**config.mk**
```make
export PLATFORM = ihp-sg13g2
export DESIGN_NAME = dmem_arbiter_flat
export DESIGN_NICKNAME = d
export VERILOG_FILES = /design/src/rtl/dmem_arb_pkg.sv /design/src/rtl/dmem_arb_if.sv /design/src/rtl/dmem_arb_pick.sv /design/src/rtl/dmem_arbiter.sv /design/src/flat_wrapper.sv
export SDC_FILE = /design/constraint.sdc
export NUM_CORES = 1
export LEC_CHECK = 0
export ABC_AREA = 1
export BUFFER_PORTS_ARGS = -buffer_cell sg13g2_buf_2
export CORE_MARGIN = 22
export CORE_UTILIZATION = 40
export DETAILED_ROUTE_END_ITERATION = 10
export HOLD_SLACK_MARGIN = 0.03
export PLACE_DENSITY = 0.79
export SLEW_MARGIN = 5
export SYNTH_ARGS = -nofsm -noshare
export SYNTH_HDL_FRONTEND = slang
export SYNTH_SLANG_ARGS = --single-unit
```
**constraint.sdc**
```tcl
create_clock -name clk -period 1 [get_ports clk]
set_input_delay 0.05 -clock clk [delete_from_list [all_inputs] [get_ports clk]]
set_output_delay 0.05 -clock clk [all_outputs]
set_load 0.01 [all_outputs]
```
**src/rtl/dmem_arb_pkg.sv**
```systemverilog
// Shared types and constants for the data-memory arbiter.
package dmem_arb_pkg;

    typedef enum logic [1:0] {ARB_IDLE, ARB_OWN0, ARB_OWN1} arb_state_t;

    localparam logic PORT_CORE = 1'b0;
    localparam logic PORT_AUX  = 1'b1;

endpackage

```
**src/rtl/dmem_arb_if.sv**
```systemverilog
// Bus bundle between the two requesters, the arbiter and data_memory32.
// slave: arbiter view; master: requester/memory side view.
interface dmem_arb_if #(
    parameter int ADDR_W = 32,
    parameter int DATA_W = 32
);
    logic              req0, req1;
    logic              we0, we1;
    logic              lock0, lock1;
    logic [ADDR_W-1:0] addr0, addr1;
    logic [DATA_W-1:0] wdata0, wdata1;
    logic              gnt0, gnt1;
    logic              rvalid0, rvalid1;
    logic [DATA_W-1:0] rdata0, rdata1;
    logic              mem_we;
    logic [ADDR_W-1:0] mem_addr;
    logic [DATA_W-1:0] mem_wdata;
    logic [DATA_W-1:0] mem_rdata;

    modport slave (
        input  req0, req1, we0, we1, lock0, lock1, addr0, addr1, wdata0, wdata1, mem_rdata,
        output gnt0, gnt1, rvalid0, rvalid1, rdata0, rdata1, mem_we, mem_addr, mem_wdata
    );

    modport master (
        output req0, req1, we0, we1, lock0, lock1, addr0, addr1, wdata0, wdata1, mem_rdata,
        input  gnt0, gnt1, rvalid0, rvalid1, rdata0, rdata1, mem_we, mem_addr, mem_wdata
    );
endinterface

```
**src/rtl/dmem_arb_pick.sv**
```systemverilog
// Combinational contention resolver used while the arbiter is idle.
// A pending favour (after a forced burst release) or round-robin mode both
// hand the contest to the port that was not granted last.
module dmem_arb_pick
    import dmem_arb_pkg::*;
#(
    parameter bit RR_EN = 1'b0
) (
    input  logic req0,
    input  logic req1,
    input  logic lastGnt,
    input  logic favour,
    output logic winner,
    output logic valid
);

    // Pick a winner among the active requesters.
    always_comb begin
        valid  = req0 | req1;
        winner = PORT_CORE;
        if (req0 && req1) begin
            if (favour || RR_EN) winner = ~lastGnt;
            else                 winner = PORT_CORE;
        end else if (req1) begin
            winner = PORT_AUX;
        end
    end

endmodule

```
**src/rtl/dmem_arbiter.sv**
```systemverilog
// Two-port arbiter in front of data_memory32 (port 0 = core, port 1 = aux).
// Optional feature macro: DMEM_ARB_RR_EN selects round-robin contention,
// otherwise port 0 has fixed priority.
module dmem_arbiter
    import dmem_arb_pkg::*;
#(
    parameter int ADDR_W   = 32,
    parameter int DATA_W   = 32,
    parameter int MAX_LOCK = 16
) (
    input  logic       clk,
    input  logic       reset,
    dmem_arb_if.slave  bus
);

`ifdef DMEM_ARB_RR_EN
    localparam bit RR_EN = 1'b1;
`else
    localparam bit RR_EN = 1'b0;
`endif

    localparam int              CNT_W   = $clog2(MAX_LOCK + 1);
    localparam logic [CNT_W-1:0] CNT_MAX = CNT_W'(MAX_LOCK);

    arb_state_t        state, stateNxt;
    logic [CNT_W-1:0]  lockCnt, lockCntNxt, runCnt;
    logic              lastGnt, lastGntNxt;
    logic              favour, favourNxt;
    logic              pickPort, pickVld;
    logic              gnt0, gnt1;
    logic              xferPort, xferLock;
    logic [ADDR_W-1:0] addrSel;
    logic [DATA_W-1:0] wdataSel;
    logic [DATA_W-1:0] rdata0Q, rdata1Q;
    logic              rvalid0Q, rvalid1Q;

    dmem_arb_pick #(.RR_EN(RR_EN)) uPick (
        .req0    (bus.req0),
        .req1    (bus.req1),
        .lastGnt (lastGnt),
        .favour  (favour),
        .winner  (pickPort),
        .valid   (pickVld)
    );

    // State, burst counter, last winner and favour flag.
    always_ff @(posedge clk) begin
        if (reset) begin
            state   <= ARB_IDLE;
            lockCnt <= '0;
            lastGnt <= PORT_AUX;
            favour  <= 1'b0;
        end else begin
            state   <= stateNxt;
            lockCnt <= lockCntNxt;
            lastGnt <= lastGntNxt;
            favour  <= favourNxt;
        end
    end

    // Grants and next state. lockCnt counts locked transfers already done
    // in the current ownership; runCnt is the count including this one, so
    // a burst never exceeds MAX_LOCK transfers in total.
    always_comb begin
        stateNxt   = state;
        lockCntNxt = lockCnt;
        lastGntNxt = lastGnt;
        favourNxt  = favour;
        gnt0       = 1'b0;
        gnt1       = 1'b0;
        unique case (state)
            ARB_IDLE: begin
                gnt0 = pickVld && (pickPort == PORT_CORE);
                gnt1 = pickVld && (pickPort == PORT_AUX);
            end
            ARB_OWN0: gnt0 = bus.req0;
            ARB_OWN1: gnt1 = bus.req1;
            default:  ;
        endcase
        if (reset) begin
            gnt0 = 1'b0;
            gnt1 = 1'b0;
        end
        xferPort = gnt1;
        xferLock = gnt1 ? bus.lock1 : bus.lock0;
        runCnt   = (state == ARB_IDLE) ? CNT_W'(1)
                 : ((lockCnt == CNT_MAX) ? lockCnt : lockCnt + 1'b1);
        if (gnt0 || gnt1) begin
            lastGntNxt = xferPort;
            if (state == ARB_IDLE) favourNxt = 1'b0;
            if (xferLock && (runCnt < CNT_MAX)) begin
                stateNxt   = xferPort ? ARB_OWN1 : ARB_OWN0;
                lockCntNxt = runCnt;
            end else begin
                stateNxt   = ARB_IDLE;
                lockCntNxt = '0;
                if (xferLock) favourNxt = 1'b1;
            end
        end else if (state != ARB_IDLE) begin
            stateNxt   = ARB_IDLE;
            lockCntNxt = '0;
        end
    end

    // Read responses: capture memory data at the transfer edge.
    always_ff @(posedge clk) begin
        if (reset) begin
            rvalid0Q <= 1'b0;
            rvalid1Q <= 1'b0;
            rdata0Q  <= '0;
            rdata1Q  <= '0;
        end else begin
            rvalid0Q <= gnt0 & ~bus.we0;
            rvalid1Q <= gnt1 & ~bus.we1;
            if (gnt0 && !bus.we0) rdata0Q <= bus.mem_rdata;
            if (gnt1 && !bus.we1) rdata1Q <= bus.mem_rdata;
        end
    end

    assign addrSel  = gnt1 ? bus.addr1  : (gnt0 ? bus.addr0  : '0);
    assign wdataSel = gnt1 ? bus.wdata1 : (gnt0 ? bus.wdata0 : '0);

    assign bus.gnt0      = gnt0;
    assign bus.gnt1      = gnt1;
    assign bus.mem_we    = (gnt0 & bus.we0) | (gnt1 & bus.we1);
    assign bus.mem_addr  = addrSel;
    assign bus.mem_wdata = wdataSel;
    assign bus.rvalid0   = rvalid0Q;
    assign bus.rvalid1   = rvalid1Q;
    assign bus.rdata0    = rdata0Q;
    assign bus.rdata1    = rdata1Q;

endmodule

```
**src/flat_wrapper.sv**
```systemverilog
// flat-port wrapper written by rule: the top's interface ports become plain ports
module dmem_arbiter_flat import dmem_arb_pkg::*;
#(
    parameter int ADDR_W   = 32,
    parameter int DATA_W   = 32,
    parameter int MAX_LOCK = 16
)
  (clk, reset, bus_req0, bus_req1, bus_we0, bus_we1, bus_lock0, bus_lock1, bus_addr0, bus_addr1, bus_wdata0, bus_wdata1, bus_mem_rdata, bus_gnt0, bus_gnt1, bus_rvalid0, bus_rvalid1, bus_rdata0, bus_rdata1, bus_mem_we, bus_mem_addr, bus_mem_wdata);
  dmem_arb_if #(.ADDR_W(ADDR_W), .DATA_W(DATA_W)) bus_i ();
  input  logic clk;
  input  logic reset;
  input wire logic [$bits(bus_i.req0)-1:0] bus_req0;
  input wire logic [$bits(bus_i.req1)-1:0] bus_req1;
  input wire logic [$bits(bus_i.we0)-1:0] bus_we0;
  input wire logic [$bits(bus_i.we1)-1:0] bus_we1;
  input wire logic [$bits(bus_i.lock0)-1:0] bus_lock0;
  input wire logic [$bits(bus_i.lock1)-1:0] bus_lock1;
  input wire logic [$bits(bus_i.addr0)-1:0] bus_addr0;
  input wire logic [$bits(bus_i.addr1)-1:0] bus_addr1;
  input wire logic [$bits(bus_i.wdata0)-1:0] bus_wdata0;
  input wire logic [$bits(bus_i.wdata1)-1:0] bus_wdata1;
  input wire logic [$bits(bus_i.mem_rdata)-1:0] bus_mem_rdata;
  output wire logic [$bits(bus_i.gnt0)-1:0] bus_gnt0;
  output wire logic [$bits(bus_i.gnt1)-1:0] bus_gnt1;
  output wire logic [$bits(bus_i.rvalid0)-1:0] bus_rvalid0;
  output wire logic [$bits(bus_i.rvalid1)-1:0] bus_rvalid1;
  output wire logic [$bits(bus_i.rdata0)-1:0] bus_rdata0;
  output wire logic [$bits(bus_i.rdata1)-1:0] bus_rdata1;
  output wire logic [$bits(bus_i.mem_we)-1:0] bus_mem_we;
  output wire logic [$bits(bus_i.mem_addr)-1:0] bus_mem_addr;
  output wire logic [$bits(bus_i.mem_wdata)-1:0] bus_mem_wdata;
  assign bus_i.req0 = bus_req0;
  assign bus_i.req1 = bus_req1;
  assign bus_i.we0 = bus_we0;
  assign bus_i.we1 = bus_we1;
  assign bus_i.lock0 = bus_lock0;
  assign bus_i.lock1 = bus_lock1;
  assign bus_i.addr0 = bus_addr0;
  assign bus_i.addr1 = bus_addr1;
  assign bus_i.wdata0 = bus_wdata0;
  assign bus_i.wdata1 = bus_wdata1;
  assign bus_i.mem_rdata = bus_mem_rdata;
  assign bus_gnt0 = bus_i.gnt0;
  assign bus_gnt1 = bus_i.gnt1;
  assign bus_rvalid0 = bus_i.rvalid0;
  assign bus_rvalid1 = bus_i.rvalid1;
  assign bus_rdata0 = bus_i.rdata0;
  assign bus_rdata1 = bus_i.rdata1;
  assign bus_mem_we = bus_i.mem_we;
  assign bus_mem_addr = bus_i.mem_addr;
  assign bus_mem_wdata = bus_i.mem_wdata;
  dmem_arbiter #(.ADDR_W(ADDR_W), .DATA_W(DATA_W), .MAX_LOCK(MAX_LOCK)) u_core (.clk(clk), .reset(reset), .bus(bus_i));
endmodule
```
**ihp-sg13g2_excerpts/config.mk**
```make
# Some lines of ihp-sg13g2/config.mk
# The design's config.mk overrides what is set with ?=.
export DONT_USE_CELLS += \
sg13g2_lgcp_1 \
sg13g2_sighold \
sg13g2_slgcp_1 \
sg13g2_dfrbp_2
export CORE_MARGIN ?= 17.5
export PLACE_DENSITY ?= 0.65
export MIN_ROUTING_LAYER    ?= Metal2
export MAX_ROUTING_LAYER    ?= Metal5
```
**ihp-sg13g2_excerpts/tech.lef**
```lef
# Some lines of ihp-sg13g2/lef/sg13g2_tech.lef
LAYER Metal2
  TYPE ROUTING ;
  DIRECTION VERTICAL ;
  PITCH 0.48 ;
  WIDTH 0.20 ;
END Metal2
LAYER Metal3
  TYPE ROUTING ;
  DIRECTION HORIZONTAL ;
  PITCH 0.42 ;
  WIDTH 0.20 ;
END Metal3
LAYER Metal4
  TYPE ROUTING ;
  DIRECTION VERTICAL ;
  PITCH 0.48 ;
  WIDTH 0.20 ;
END Metal4
LAYER Metal5
  TYPE ROUTING ;
  DIRECTION HORIZONTAL ;
  PITCH 0.42 ;
  WIDTH 0.20 ;
END Metal5
# Some lines of ihp-sg13g2/lef/sg13g2_stdcell.lef
SITE CoreSite
  CLASS CORE ;
  SIZE 0.48 BY 3.78 ;
END CoreSite
```
**ihp-sg13g2_excerpts/setRC.tcl**
```tcl
# Some lines of ihp-sg13g2/setRC.tcl
# kohm/um and pF/um, for estimates until the routed wires are extracted.
set_layer_rc -layer Metal2 -resistance 2.53519E-03 -capacitance 1.69121E-04
set_layer_rc -layer Metal3 -resistance 1.54329E-03 -capacitance 1.82832E-04
set_layer_rc -layer Metal4 -resistance 6.31424E-04 -capacitance 1.66454E-04
set_layer_rc -layer Metal5 -resistance 6.84051E-04 -capacitance 8.57431E-05
set_wire_rc -signal -resistance 2.07259E-03 -capacitance 1.73072E-04
set_wire_rc -clock -resistance 2.48603E-03 -capacitance 1.44812E-04
```
**ihp-sg13g2_excerpts/cells.lib**
```liberty
/* Parts of the Liberty data used for synthesis and timing (excerpt, values as in the source). It
   holds, for a selection of cell families, the type with the most instances after synthesis of the
   first run. Some cells of the worst setup path after synthesis of the first run are included.
   Delay tables are given for some arcs of that path. Other cells, attributes and tables are
   omitted. */
/* ihp-sg13g2/lib/sg13g2_stdcell_typ_1p20V_25C.lib */
library (sg13g2_stdcell_typ_1p20V_25C) {
  delay_model : table_lookup;
  capacitive_load_unit (1,pf);
  leakage_power_unit : "1pW";
  time_unit : "1ns";
  voltage_unit : "1V";
  nom_temperature : 25;
  nom_voltage : 1.2;
  operating_conditions (sg13g2_stdcell_typ_1p20V_25C) {
    process : 1;
    temperature : 25;
    voltage : 1.2;
  }
  lu_table_template (TIMING_DELAY_7x7ds1) {
    variable_1 : input_net_transition;
    variable_2 : total_output_net_capacitance;
  }
  cell (sg13g2_dfrbpq_1) {
    area : 48.9888;
    cell_leakage_power : 510.516;
    pin (Q) {
      direction : "output";
      function : "IQ";
      timing () {
        related_pin : "CLK";
        timing_sense : non_unate;
        timing_type : rising_edge;
        cell_fall (TIMING_DELAY_7x7ds1) {
          index_1 ("0.0186, 0.0966, 0.174, 0.3294, 0.6408, 1.263, 2.5074");
          index_2 ("0.001, 0.0234, 0.039, 0.0648, 0.108, 0.18, 0.3");
          values ( \
            "0.154285, 0.209118, 0.243731, 0.300859, 0.396453, 0.555453, 0.820278", \
            "0.191894, 0.246853, 0.281603, 0.338701, 0.434144, 0.593605, 0.857955", \
            "0.217177, 0.272107, 0.306819, 0.363899, 0.459339, 0.618299, 0.883161", \
            "0.253708, 0.308658, 0.343414, 0.400468, 0.495945, 0.654813, 0.919667", \
            "0.304544, 0.359502, 0.394272, 0.451322, 0.546755, 0.705678, 0.97054", \
            "0.373717, 0.428682, 0.463415, 0.520528, 0.615938, 0.774976, 1.03977", \
            "0.460282, 0.51517, 0.549932, 0.607023, 0.702482, 0.861511, 1.12629" \
          );
        }
      }
    }
    pin (CLK) {
      direction : "input";
      capacitance : 0.00276968;
      rise_capacitance : 0.00296935;
      fall_capacitance : 0.00253673;
    }
    pin (D) {
      direction : "input";
      capacitance : 0.00141962;
      rise_capacitance : 0.00140953;
      fall_capacitance : 0.00142972;
    }
    pin (RESET_B) {
      direction : "input";
      capacitance : 0.00508666;
      rise_capacitance : 0.00509659;
      fall_capacitance : 0.00507838;
    }
    ff (IQ,IQN) {
      clear : "RESET_B'";
      clocked_on : "CLK";
      next_state : "D";
    }
  }
  cell (sg13g2_inv_1) {
    area : 5.4432;
    cell_leakage_power : 63.0032;
    pin (Y) {
      direction : "output";
      function : "!(A)";
    }
    pin (A) {
      direction : "input";
      capacitance : 0.00286745;
      rise_capacitance : 0.0029192;
      fall_capacitance : 0.00281571;
    }
  }
  cell (sg13g2_nand2_1) {
    area : 7.2576;
    cell_leakage_power : 81.2456;
    pin (Y) {
      direction : "output";
      function : "!(A*B)";
    }
    pin (A) {
      direction : "input";
      capacitance : 0.00288593;
      rise_capacitance : 0.00292764;
      fall_capacitance : 0.00284422;
    }
    pin (B) {
      direction : "input";
      capacitance : 0.00297812;
      rise_capacitance : 0.00309603;
      fall_capacitance : 0.0028602;
    }
  }
  cell (sg13g2_nor2_2) {
    area : 10.8864;
    pin (Y) {
      direction : "output";
      function : "!(A+B)";
      timing () {
        related_pin : "B";
        timing_sense : negative_unate;
        timing_type : combinational;
        cell_rise (TIMING_DELAY_7x7ds1) {
          index_1 ("0.0186, 0.0966, 0.174, 0.3294, 0.6408, 1.263, 2.5074");
          index_2 ("0.001, 0.0234, 0.039, 0.0648, 0.108, 0.18, 0.3");
          values ( \
            "0.0310609, 0.0993172, 0.144975, 0.219761, 0.344584, 0.552478, 0.899323", \
            "0.0515849, 0.133242, 0.179925, 0.255235, 0.380412, 0.588677, 0.935714", \
            "0.062146, 0.161613, 0.212425, 0.289809, 0.415365, 0.623506, 0.970105", \
            "0.0767924, 0.204997, 0.266687, 0.354271, 0.486423, 0.696637, 1.04305", \
            "0.0960221, 0.26652, 0.346924, 0.456857, 0.612191, 0.839146, 1.19266", \
            "0.121341, 0.34647, 0.454533, 0.599503, 0.797765, 1.07213, 1.46405", \
            "0.153764, 0.45101, 0.594452, 0.790402, 1.05603, 1.41106, 1.90204" \
          );
        }
      }
    }
    pin (A) {
      direction : "input";
      capacitance : 0.00580332;
      rise_capacitance : 0.0057576;
      fall_capacitance : 0.00584904;
    }
    pin (B) {
      direction : "input";
      capacitance : 0.00560432;
      rise_capacitance : 0.00575112;
      fall_capacitance : 0.00545751;
    }
  }
  cell (sg13g2_o21ai_1) {
    area : 9.072;
    cell_leakage_power : 126.64;
    pin (Y) {
      direction : "output";
      function : "!((A1+A2)*B1)";
      timing () {
        related_pin : "A2";
        timing_sense : negative_unate;
        timing_type : combinational;
        cell_fall (TIMING_DELAY_7x7ds1) {
          index_1 ("0.0186, 0.0966, 0.174, 0.3294, 0.6408, 1.263, 2.5074");
          index_2 ("0.001, 0.0234, 0.039, 0.0648, 0.108, 0.18, 0.3");
          values ( \
            "0.0393224, 0.133673, 0.19786, 0.304057, 0.481726, 0.777599, 1.27088", \
            "0.0625656, 0.168741, 0.233757, 0.340186, 0.518086, 0.81456, 1.30742", \
            "0.0752713, 0.197652, 0.26575, 0.373535, 0.551716, 0.848064, 1.34173", \
            "0.0903018, 0.244209, 0.320506, 0.435625, 0.617644, 0.914489, 1.40805", \
            "0.105905, 0.314431, 0.408094, 0.540585, 0.739224, 1.04678, 1.54334", \
            "0.119384, 0.412472, 0.536391, 0.703169, 0.938571, 1.28172, 1.80436", \
            "0.127418, 0.532428, 0.707497, 0.935265, 1.23622, 1.65535, 2.25106" \
          );
        }
      }
    }
    pin (A1) {
      direction : "input";
      capacitance : 0.00337155;
      rise_capacitance : 0.00346418;
      fall_capacitance : 0.00327892;
    }
    pin (A2) {
      direction : "input";
      capacitance : 0.0033406;
      rise_capacitance : 0.00352754;
      fall_capacitance : 0.00315366;
    }
    pin (B1) {
      direction : "input";
      capacitance : 0.00320963;
      rise_capacitance : 0.00329962;
      fall_capacitance : 0.00311964;
    }
  }
}
```
# The excerpt's cells in the synthesized netlist of the first run
[synth_cell_usage]
columns = ["cell_type", "n", "area_um2"]
rows = [
  ["o21ai_1", 133, 1206.6],
  ["inv_1", 105, 571.5],
  ["nand2_1", 77, 558.8],
  ["dfrbpq_1", 74, 3625.2],
  ["nor2_2", 3, 32.7],
  ["types not in the excerpt (16)", 130, 1348.1],
  ["all cells", 522, 7342.9],
]

# Worst setup path after synthesis of the first run, arc by arc
# OpenSTA, ideal clock, no wires.
[synth_launch]
kind = "flip-flop to flip-flop"
launch_clock_arrival_ns = 0.0000
[synth_path_arcs]
columns = ["cell_type", "arc", "edges", "input_slew_ns", "load_pF", "arc_delay_ns"]
rows = [
  ["dfrbpq_1", "CLK to Q", "rise to fall", 0.0000, 0.0120, 0.1721],
  ["nor3_2", "A to Y", "fall to rise", 0.0459, 0.0091, 0.1148],
  ["nand2_2", "B to Y", "rise to fall", 0.0938, 0.0194, 0.1015],
  ["nor2_2", "B to Y", "fall to rise", 0.0744, 0.0114, 0.0818],
  ["buf_8", "A to X", "rise to rise", 0.0729, 0.0466, 0.1002],
  ["buf_8", "A to X", "rise to rise", 0.0386, 0.0353, 0.0790],
  ["o21ai_1", "A2 to Y", "rise to fall", 0.0318, 0.0028, 0.0510],
  ["a21oi_1", "B1 to Y", "fall to rise", 0.0509, 0.0014, 0.0580],
]
[synth_path_end]
t_arrival_ns = 0.7585
required_time_ns = 0.8763
setup_slack_ns = 0.1178

==> summary.md, run 1 <==
| Metric | Value |
|---|---|
| GR Util Metal2 | `0.330` |
| Yosys warning count | `1` |
| R2R Setup Slk | `-280 ps` |
| Pins Over Slew Limit | `0` |
| Area contributors post-synth | `dfrbpq_1 49%, o21ai_1 16%, inv_1 7.8%` |
| Final Critical Period | `1320 ps` |
| Die Wd | `179 um` |
| Critical-path cell list | `inv_2 -> nand2_2 -> nand2b_2 -> nand2_2 -> buf_8 -> buf_1 -> buf_8 -> o21ai_1 -> buf_2` |
| GR Util Metal3 | `0.149` |
| Ports | `301` |
| Metal4 routed WL | `1.58 mm` |
| Relative slew slack | `0.910` |
| Metal3 routed WL | `10.2 mm` |
| Vias in the first global route | `5099` |
| Cell Pwr Density | `561 nW/um^2` |
| Worst vdd ir | `0.00849 V` |
| Port Buffers | `300` |
| Worst-Skew Late Latency | `340 ps` |
| Vias/cell | `5.32` |
| Leading area contributor after synthesis | `dfrbpq_1` |
| Sequential Power Share | `0.554` |
| Share of the synthesized area in the top cell type | `0.494` |
| Classification of the worst setup path | `reg -> out` |
| Starting Density | `0.410` |
| Max_cap viols | `0` |
| First-pass GRT wire length | `39.3 mm` |
| CP max stage delay | `180 ps` |
| Via count | `5454` |
| WHS | `69.9 ps` |
| Fin area | `13500 um^2` |
| Pleak | `421 nW` |
| FF+latch count, synth | `74` |
| Max Freq | `759 MHz` |
| Tapcells | `0` |
| Crit path buffers/inverters | `5` |
| Crit path max-delay family | `buffers and inverters` |
| Drc violations | `0` |
| Clock share of power | `0.269` |
| RSZ-0062 raised after global routing | `true` |
| Setup ws final | `-318 ps` |
| Dpl ws | `-22.0 ps` |
| GRT Util Overall | `0.115` |
| Synth top cells by count | `133 x o21ai_1, 105 x inv_1, 77 x nand2_1` |
| Grt peak-use layer | `Metal2` |
| Count leader, synth | `o21ai_1` |
| Post-synth top flop | `dfrbpq_1` |
| Reg clk slew, reported paths | `30 ps` |
| Critical path endpoint category | `output port` |
| CTS tree | `done` |
| H-Tree Depth | `4` |
| Crit-path max FO | `8` |
| Grt Metal4 use | `0.00516` |
| Detail Route Antenna Nets | `0` |
| Worst EP arrival | `1270 ps` |
| Synthesized area | `7340 um^2` |
| Layout cell share with drive strength beyond 1 | `0.430` |
| Final Cycle Share | `1.32` |
| DIE HEIGHT | `179 um` |
| Sw Ratio | `0.193` |
| Antenna Cells | `0` |
| Placed Area | `11200 um^2` |
| P_sw | `1.46 mW` |
| Initial antenna violation count | `0` |
| Number of nets in the layout | `1189` |
| WL per Instance | `28.2 um` |
| Fill count | `739` |
| Gate Count Post-Synth | `522` |
| Register Area | `3630 um^2` |
| Max Buffers Root-to-Sink | `2` |
| Setup TNS Final | `-32080 ps` |
| Congestion Overflow GR | `0` |
| CP startpoint kind | `flop` |
| Failing checks | `fanout limit, setup timing` |
| Drt initial violations | `370` |
| Site Rows | `35` |
| Largest net degree at the start of global routing | `17` |
| Post-synthesis sequential area ratio | `0.494` |
| Final Skew | `12.0 ps` |
| Worst-margin pin slew | `227 ps` |
| DPL Wire Length | `22.1 mm` |
| Clk sinks | `74` |
| Internal power | `6.12 mW` |
| Final estimated routing congestion in global placement | `0.557` |
| Area of the multi-input gates | `2770 um^2` |
| Gate power share | `0.177` |
| Mean Syn Cell Area | `14.1 um^2` |
| Final WL | `28.9 mm` |
| DRT Metal2 WL | `17.1 mm` |
| Status | `finished with violations` |
| Slowest CP cell | `dfrbpq_1` |
| Number of library cell types mapped by synthesis | `21` |
| Pre-antenna DRT Iters | `4` |
| Die area | `32200 um^2` |
| Cts bufs inserted | `17` |
| CTS root buffer | `buf_4` |
| Core area | `17900 um^2` |
| Req. time, crit path | `950 ps` |
| Area growth, synth to finish | `83.9%` |
| Worst Hold Class | `in -> reg` |
| Final setup fails | `139` |
| Max-fanout violation count | `1` |
| Final Hold Viols | `0` |
==> worst reg2reg max path, stage delays in order, from the launching register on <==
cell and delay (ps):
dfrbpq_1 170, inv_2 30, nand2_2 50, nand2b_2 120
nand2_2 60, buf_1 100, buf_1 80, buf_1 80
nor2_2 60, inv_4 50, buf_8 90, buf_8 70
nand3_1 90, o21ai_1 80
==> path summary, 6_finish.rpt <==
kind | startpoint | to | cells after the start
max | u_core.lastGnt | bus_mem_addr[30] | 9
min | bus_lock0 | u_core.state[0] | 5
max reg2reg | u_core.lastGnt | u_core.bus.rdata0[20] | 13
min reg2reg | u_core.bus.rdata0[19] | u_core.bus.rdata0[19] | 2
==> final cells by class <==
| cell class | instances | share of cell area |
|---|---|---|
| inverters | 107 | 0.0441 |
| tie cells | 74 | 0.0398 |
| multi-input cells | 304 | 0.205 |
| clock inverters | 6 | 0.00242 |
| clock buffers | 17 | 0.0290 |
| flip-flops and latches | 74 | 0.269 |
| repair buffers | 443 | 0.411 |
==> routing by layer <==
layer	share of wire	vias up
Metal1	-	2661
Metal2	0.59	2593
Metal3	0.35	198
Metal4	0.055	2
Metal5	0.00052	-
==> stage by stage <==
step                total power [mW]  std cells  utilization
floorplan                       4.63        595            -
global placement                5.22        939        0.623
detailed placement              5.24        939        0.623
CTS                             7.46       1024        0.722
global route                    7.84       1025        0.754
finish                          7.58       1025        0.754
==> power by group through the flow <==
stage | Clock, mW | Sequential, mW | Combinational, mW
2_1_floorplan | 0 | 4.25 | 0.375
3_3_place_gp | 0 | 4.23 | 0.989
3_5_place_dp | 0 | 4.24 | 1.00
4_1_cts | 2.05 | 4.20 | 1.21
5_1_grt | 2.20 | 4.21 | 1.44
6_report | 2.04 | 4.20 | 1.34
==> cell families after synthesis <==
| family | Yosys count | share of synthesized area |
|---|---|---|
| and+or+nand+nor | 132 | 0.146 |
| DFF | 74 | 0.494 |
| other | 1 | 0.000988 |
| AOI/OAI and AO/OA | 172 | 0.213 |
| buffers and inverters | 143 | 0.147 |
==> state kept, by name (all words and copies together) (netlist names) <==
signal,flops
u_core.bus.rdata1,32
u_core.bus.rvalid1,1
u_core.lockCnt,4
u_core.favour,1
u_core.bus.rdata0,32
u_core.lastGnt,1
u_core.bus.rvalid0,1
u_core.state,2
==> cells in the final DEF, fill, tap and decap left out, drive strengths merged, types with 11 or more instances in the layout <==
cell         synthesis  routed
buf                 36     425
o21ai              133     133
inv                107     113
nand2               79      79
tiehi                1      74
dfrbpq              74      74
a21oi               38      38
nand3               35      35
dlygate4sd3          0      35
nor2                11      11
==> what timing repair did <==
item / CTS / global route
pin swaps: 11 / 17
setup buffers: 28 / 12
hold buffers: 35 / 0
setup endpoints to repair: 107 / 139
cloned: 0 / 0
gates resized for setup: 67 / 67
hold endpoints to repair: 67 / 0
Note: power is estimated with default switching activity, not from simulation.
==> inputs of run 2 (changes only) <==
--- a/config.mk
+++ b/config.mk
@@ -10,6 +10,7 @@
 export CORE_MARGIN = 22
 export CORE_UTILIZATION = 40
 export DETAILED_ROUTE_END_ITERATION = 10
+export GPL_TIMING_DRIVEN = 0
 export HOLD_SLACK_MARGIN = 0.03
 export PLACE_DENSITY = 0.79
 export SLEW_MARGIN = 5
==> summary.md, run 2 (synthesis results as in run 1) <==
| Metric | Value |
|---|---|
| Status | `finished with violations` |
| Failing checks | `hold timing, fanout limit, setup timing` |
| Crit-path max FO | `8` |
| Via count | `5753` |
| Critical-path cell list | `inv_2 -> nand2_2 -> nand2b_1 -> nand2_2 -> buf_8 -> buf_1 -> buf_8 -> buf_8 -> o21ai_1 -> buf_2` |
| Final Skew | `6.57 ps` |
| Fill count | `687` |
| Critical Path Source | `u_core.lastGnt` |
| Ports | `301` |
| Final setup fails | `139` |
| R2r endpoint | `u_core.lockCnt[1]` |
| H-Tree Depth | `4` |
| Layout cell share with drive strength beyond 1 | `0.448` |
| Dpl cells | `929` |
| Drt initial violations | `409` |
| CP Capture Point | `bus_mem_wdata[12]` |
| Final Cycle Share | `1.42` |
| WHS | `-152 ps` |
| Crit path max-delay family | `buffers and inverters` |
| CTS tree | `done` |
| Max Freq | `706 MHz` |
| Drc violations | `0` |
| Antenna Cells | `0` |
| GRT Util Overall | `0.128` |
| CP startpoint kind | `flop` |
| Site Rows | `35` |
| Placed Area | `10800 um^2` |
| WL per Instance | `31.2 um` |
| Worst EP arrival | `1370 ps` |
| Final Hold Viols | `4` |
| Worst-Skew Late Latency | `340 ps` |
| Final estimated routing congestion in global placement | `0.556` |
| Die area | `32200 um^2` |
| Vias/cell | `5.51` |
| Worst Hold Class | `in -> reg` |
| Die Wd | `179 um` |
| Fin area | `14200 um^2` |
| Detail Route Antenna Nets | `0` |
| Power consumption | `7.75 mW` |
| Reg clk slew, reported paths | `30 ps` |
| First-pass GRT wire length | `43.7 mm` |
| Number of nets in the layout | `1209` |
| Pre-antenna DRT Iters | `5` |
| CTS root buffer | `buf_4` |
| Starting Density | `0.410` |
| Max-fanout violation count | `1` |
| Crit path buffers/inverters | `6` |
| Critical R2R Launch | `u_core.lastGnt` |
| Setup TNS Final | `-41220 ps` |
| Area of the multi-input gates | `2870 um^2` |
| DPL Wire Length | `23.5 mm` |
| Final Critical Period | `1420 ps` |
| Largest net degree at the start of global routing | `17` |
| Commonest non-fill, non-tap cells in the layout | `309 x buf_2, 133 x o21ai_1, 110 x inv_1` |
| Slowest CP cell | `dfrbpq_1` |
| Core area | `17900 um^2` |
| Critical path endpoint category | `output port` |
| Final WL | `32.6 mm` |
| Worst-margin pin slew | `232 ps` |
| WP depth | `10` |
| Pins Over Slew Limit | `0` |
| Classification of the worst setup path | `reg -> out` |
| DIE HEIGHT | `179 um` |
| Most used cell, CP | `buf_8` |
| Cts bufs inserted | `17` |
| Max Buffers Root-to-Sink | `2` |
| Setup ws final | `-416 ps` |
| Pleak | `400 nW` |
| Initial antenna violation count | `0` |
| Area growth, synth to finish | `93.8%` |
| Register Area | `3630 um^2` |
| Non-filler instance count after layout | `1045` |
| RSZ-0062 raised after global routing | `true` |
| CP max stage delay | `190 ps` |
| R2R Setup Slk | `-340 ps` |
| Tapcells | `0` |
| Clk sinks | `74` |
| Cell Pwr Density | `544 nW/um^2` |
| Worst vdd ir | `0.00470 V` |
| Congestion Overflow GR | `0` |
| Commonest non-fill, non-tap cell in the layout | `buf_2` |
| R2R cell count | `12` |
| Port Buffers | `299` |
| Max_cap viols | `0` |
| Req. time, crit path | `950 ps` |
| Core Util, Final | `0.795` |
| Relative slew slack | `0.908` |
| Vias in the first global route | `5479` |
-- run 2: layout make-up --
cell class | instances | area share
repair buffers | 432 | 0.380
flip-flops and latches | 74 | 0.255
multi-input cells | 304 | 0.202
plain buffers | 31 | 0.0537
inverters | 107 | 0.0418
tie cells | 74 | 0.0377
clock buffers | 17 | 0.0275
clock inverters | 6 | 0.00230
-- run 2: layer usage --
layer   part of all wire  routed length [um]  vias up  GRT usage
Metal1                 -                   -     2706          -
Metal2              0.55               18100     2657      0.360
Metal3              0.36               11700      376      0.167
Metal4             0.085                2770       14    0.00946
Metal5            0.0033                 108        -   0.000779
-- run 2: worst reg2reg max path: stages (launching register included) --
cell and delay (ps):
dfrbpq_1 190, inv_2 40, nand2_2 50, nand2b_1 80
nand2_2 60, buf_8 90, buf_1 90, buf_8 80
buf_1 80, nand2_2 80, buf_1 110, nand4_1 110
a21oi_1 140
-- run 2: repair_timing --
action | in CTS | in global routing
endpoints found under the setup margin | 134 | 140
pin swaps | 12 | 20
gates resized for setup | 201 | 55
setup buffers | 56 | 21
hold endpoints to repair | 72 | 6
hold buffers | 34 | 1
-- run 2: stage by stage --
stage	worst slack (ps)	hold WS [ps]
5_1_grt	-518	-175
2_1_floorplan	118	120
4_1_cts	-367	-165
3_5_place_dp	-576	186
6_report	-416	-152
3_3_place_gp	-36.9	186
-- run 2: worst min-delay path by stage --
stage                 start            endpoint  slack [ps]  cells past startpoint
finish                reset       u_core.favour        -150                      2
global route          reset       u_core.favour        -170                      2
detailed placement    reset       u_core.favour         190                      2
CTS                   reset       u_core.favour        -170                      2
floorplan           bus_we0  u_core.bus.rvalid0         120                      1
global placement      reset       u_core.favour         190                      2
-- run 2: power by group --
group          internal, mW  switching [mW]  total, mW
Combinational         0.820           0.673       1.49
Clock                  1.22           0.828       2.05
Sequential             4.16          0.0461       4.20
==> inputs of run 3 (changes only) <==
--- a/config.mk
+++ b/config.mk
@@ -12,7 +12,7 @@
 export DETAILED_ROUTE_END_ITERATION = 10
 export GPL_TIMING_DRIVEN = 0
 export HOLD_SLACK_MARGIN = 0.03
-export PLACE_DENSITY = 0.79
+export PLACE_DENSITY = 0.8
 export SLEW_MARGIN = 5
 export SYNTH_ARGS = -nofsm -noshare
 export SYNTH_HDL_FRONTEND = slang
==> summary.md, run 3 (synthesis results as in run 1) <==
| Metric | Value |
|---|---|
| Pre-antenna DRT Iters | `5` |
| Max Freq | `711 MHz` |
| Core area | `17900 um^2` |
| Placed Area | `10800 um^2` |
| Drt initial violations | `415` |
| DPL Wire Length | `23.5 mm` |
| Failing checks | `fanout limit, setup timing` |
| Starting Density | `0.410` |
| Detail Route Antenna Nets | `0` |
| First-pass GRT wire length | `42.9 mm` |
| Critical-path cell list | `inv_2 -> nand2_2 -> nand2b_1 -> nand2_2 -> buf_8 -> buf_16 -> buf_16 -> buf_8 -> buf_16 -> o21ai_1 -> buf_2` |
| Metal4 routed WL | `2.31 mm` |
| Dpl ws | `-552 ps` |
| Setup ws final | `-407 ps` |
| Reg clk slew, reported paths | `30 ps` |
| Final setup fails | `138` |
| Site Rows | `35` |
| Critical path endpoint category | `output port` |
| Worst-Skew Late Latency | `330 ps` |
| Top Metal Used | `Metal5` |
| DIE HEIGHT | `179 um` |
| Worst EP arrival | `1360 ps` |
| Commonest non-fill, non-tap cell in the layout | `buf_2` |
| Fill count | `719` |
| Classification of the worst setup path | `reg -> out` |
| Final WL | `31.4 mm` |
| Clk sinks | `74` |
| Cts bufs inserted | `17` |
| Crit path max-delay family | `buffers and inverters` |
| P_sw | `1.48 mW` |
| Fin area | `14100 um^2` |
| Sw Ratio | `0.193` |
| Relative slew slack | `0.911` |
| Worst vdd ir | `0.00700 V` |
| Hold path start | `reset` |
| Layout cell share with drive strength beyond 1 | `0.422` |
| Congestion Overflow GR | `0` |
| Worst-margin pin slew | `222 ps` |
| CTS root buffer | `buf_4` |
| Pins Over Slew Limit | `0` |
| Worst Hold Class | `in -> reg` |
| RSZ-0062 raised after global routing | `true` |
| Max_cap viols | `0` |
| Final Skew | `2.72 ps` |
| Area growth, synth to finish | `91.9%` |
| Slowest CP cell | `dfrbpq_1` |
| Port Buffers | `299` |
| Final estimated routing congestion in global placement | `0.555` |
| Largest net degree at the start of global routing | `17` |
| Req. time, crit path | `950 ps` |
| Pleak | `397 nW` |
| Clock share of power | `0.262` |
| Via count | `5672` |
| R2R Setup Slk | `-360 ps` |
| Ports | `301` |
| CTS tree | `done` |
| Cell Pwr Density | `544 nW/um^2` |
| R2r endpoint | `u_core.bus.rdata0[29]` |
| Status | `finished with violations` |
| Tapcells | `0` |
| CP max stage delay | `180 ps` |
| Crit path buffers/inverters | `7` |
| WL per Instance | `30.0 um` |
| Sequential Power Share | `0.548` |
| Internal power | `6.19 mW` |
| Final Hold Viols | `0` |
| Max-fanout violation count | `1` |
| Vias/cell | `5.42` |
| Final Critical Period | `1410 ps` |
| Max Buffers Root-to-Sink | `2` |
| CP startpoint kind | `flop` |
| Hold endpoint | `u_core.bus.rdata0[9]` |
| Commonest non-fill, non-tap cells in the layout | `310 x buf_2, 133 x o21ai_1, 110 x inv_1` |
| Vias in the first global route | `5341` |
| H-Tree Depth | `4` |
| DRT Metal2 WL | `17.5 mm` |
| Number of nets in the layout | `1211` |
| Die Wd | `179 um` |
| Final Cycle Share | `1.41` |
| Drc violations | `0` |
| Die area | `32200 um^2` |
| Metal3 routed WL | `11.5 mm` |
| Register Area | `3630 um^2` |
| Crit-path max FO | `8` |
| Area of the multi-input gates | `2770 um^2` |
| Initial antenna violation count | `0` |
| Critical R2R Launch | `u_core.lastGnt` |
| R2R cell count | `14` |
| Hold Path Depth | `5` |
| Most used cell, CP | `buf_16` |
| GRT Util Overall | `0.127` |
| Gate power share | `0.190` |
| Antenna Cells | `0` |
run 3: cell types whose count changed in the layout (fill, tap and decap cells not counted), sizes merged:
cell / before / now
buf: 445 / 446
dlygate4sd3: 35 / 36
run 3: worst max path at each step:
stage,start,end,slack (ps),depth (start not counted)
CTS,u_core.lastGnt,bus_mem_addr[22],-380,11
floorplan,u_core.state[0],u_core.bus.rdata1[10],120,7
global placement,u_core.lastGnt,u_core.bus.rdata1[11],-50,9
global route,u_core.lastGnt,bus_mem_addr[22],-480,11
detailed placement,u_core.lastGnt,u_core.bus.rdata1[18],-550,11
finish,u_core.lastGnt,bus_mem_addr[9],-410,11
run 3: stage by stage:
| step | std cells | TNS (ps) | hold slack (ps) | power, mW | util |
|---|---|---|---|---|---|
| 2_1_floorplan | 595 | 0 | 120 | 4.63 | - |
| 3_3_place_gp | 894 | -1030 | 182 | 5.15 | 0.591 |
| 3_5_place_dp | 929 | -42050 | 183 | 5.20 | 0.605 |
| 4_1_cts | 1040 | -33060 | -168 | 7.60 | 0.771 |
| 5_1_grt | 1047 | -48410 | 60.9 | 7.92 | 0.787 |
| 6_report | 1047 | -39500 | 62.4 | 7.67 | 0.787 |
run 3: area by class of cell:
class | count | share of cell area
repair buffers | 433 | 0.374
tie cells | 74 | 0.0381
flip-flops and latches | 74 | 0.258
clock inverters | 6 | 0.00232
plain buffers | 32 | 0.0609
multi-input cells | 304 | 0.197
clock buffers | 17 | 0.0278
inverters | 107 | 0.0422
run 3: timing repair:
item                                    CTS  global route
endpoints found under the hold margin    70             5
endpoints found under the setup margin  135           140
hold buffers                             34             2
pin swaps                                26            25
setup buffers                            64            18
resized for setup                       173            42
run 3: per-layer routing:
| metal | vias up | global-route usage |
|---|---|---|
| Metal1 | 2700 | - |
| Metal2 | 2671 | 0.359 |
| Metal3 | 299 | 0.164 |
| Metal4 | 2 | 0.00645 |
| Metal5 | - | 0.00111 |
run 3: power by group through the flow:
stage,logic (mW),registers (mW),clock network [mW]
after detailed placement,0.966,4.24,0
after CTS,1.36,4.20,2.04
final,1.46,4.20,2.01
after global routing,1.56,4.20,2.16
after floorplan,0.375,4.25,0
after global placement,0.922,4.23,0
run 3: tightest hold or removal path: cells and delay by family:
| family | cells | cell delay (ps) |
|---|---|---|
| buffers and inverters | 3 | 210 |
| and+or+nand+nor | 1 | 60 |
| AOI/OAI and AO/OA | 1 | 40 |
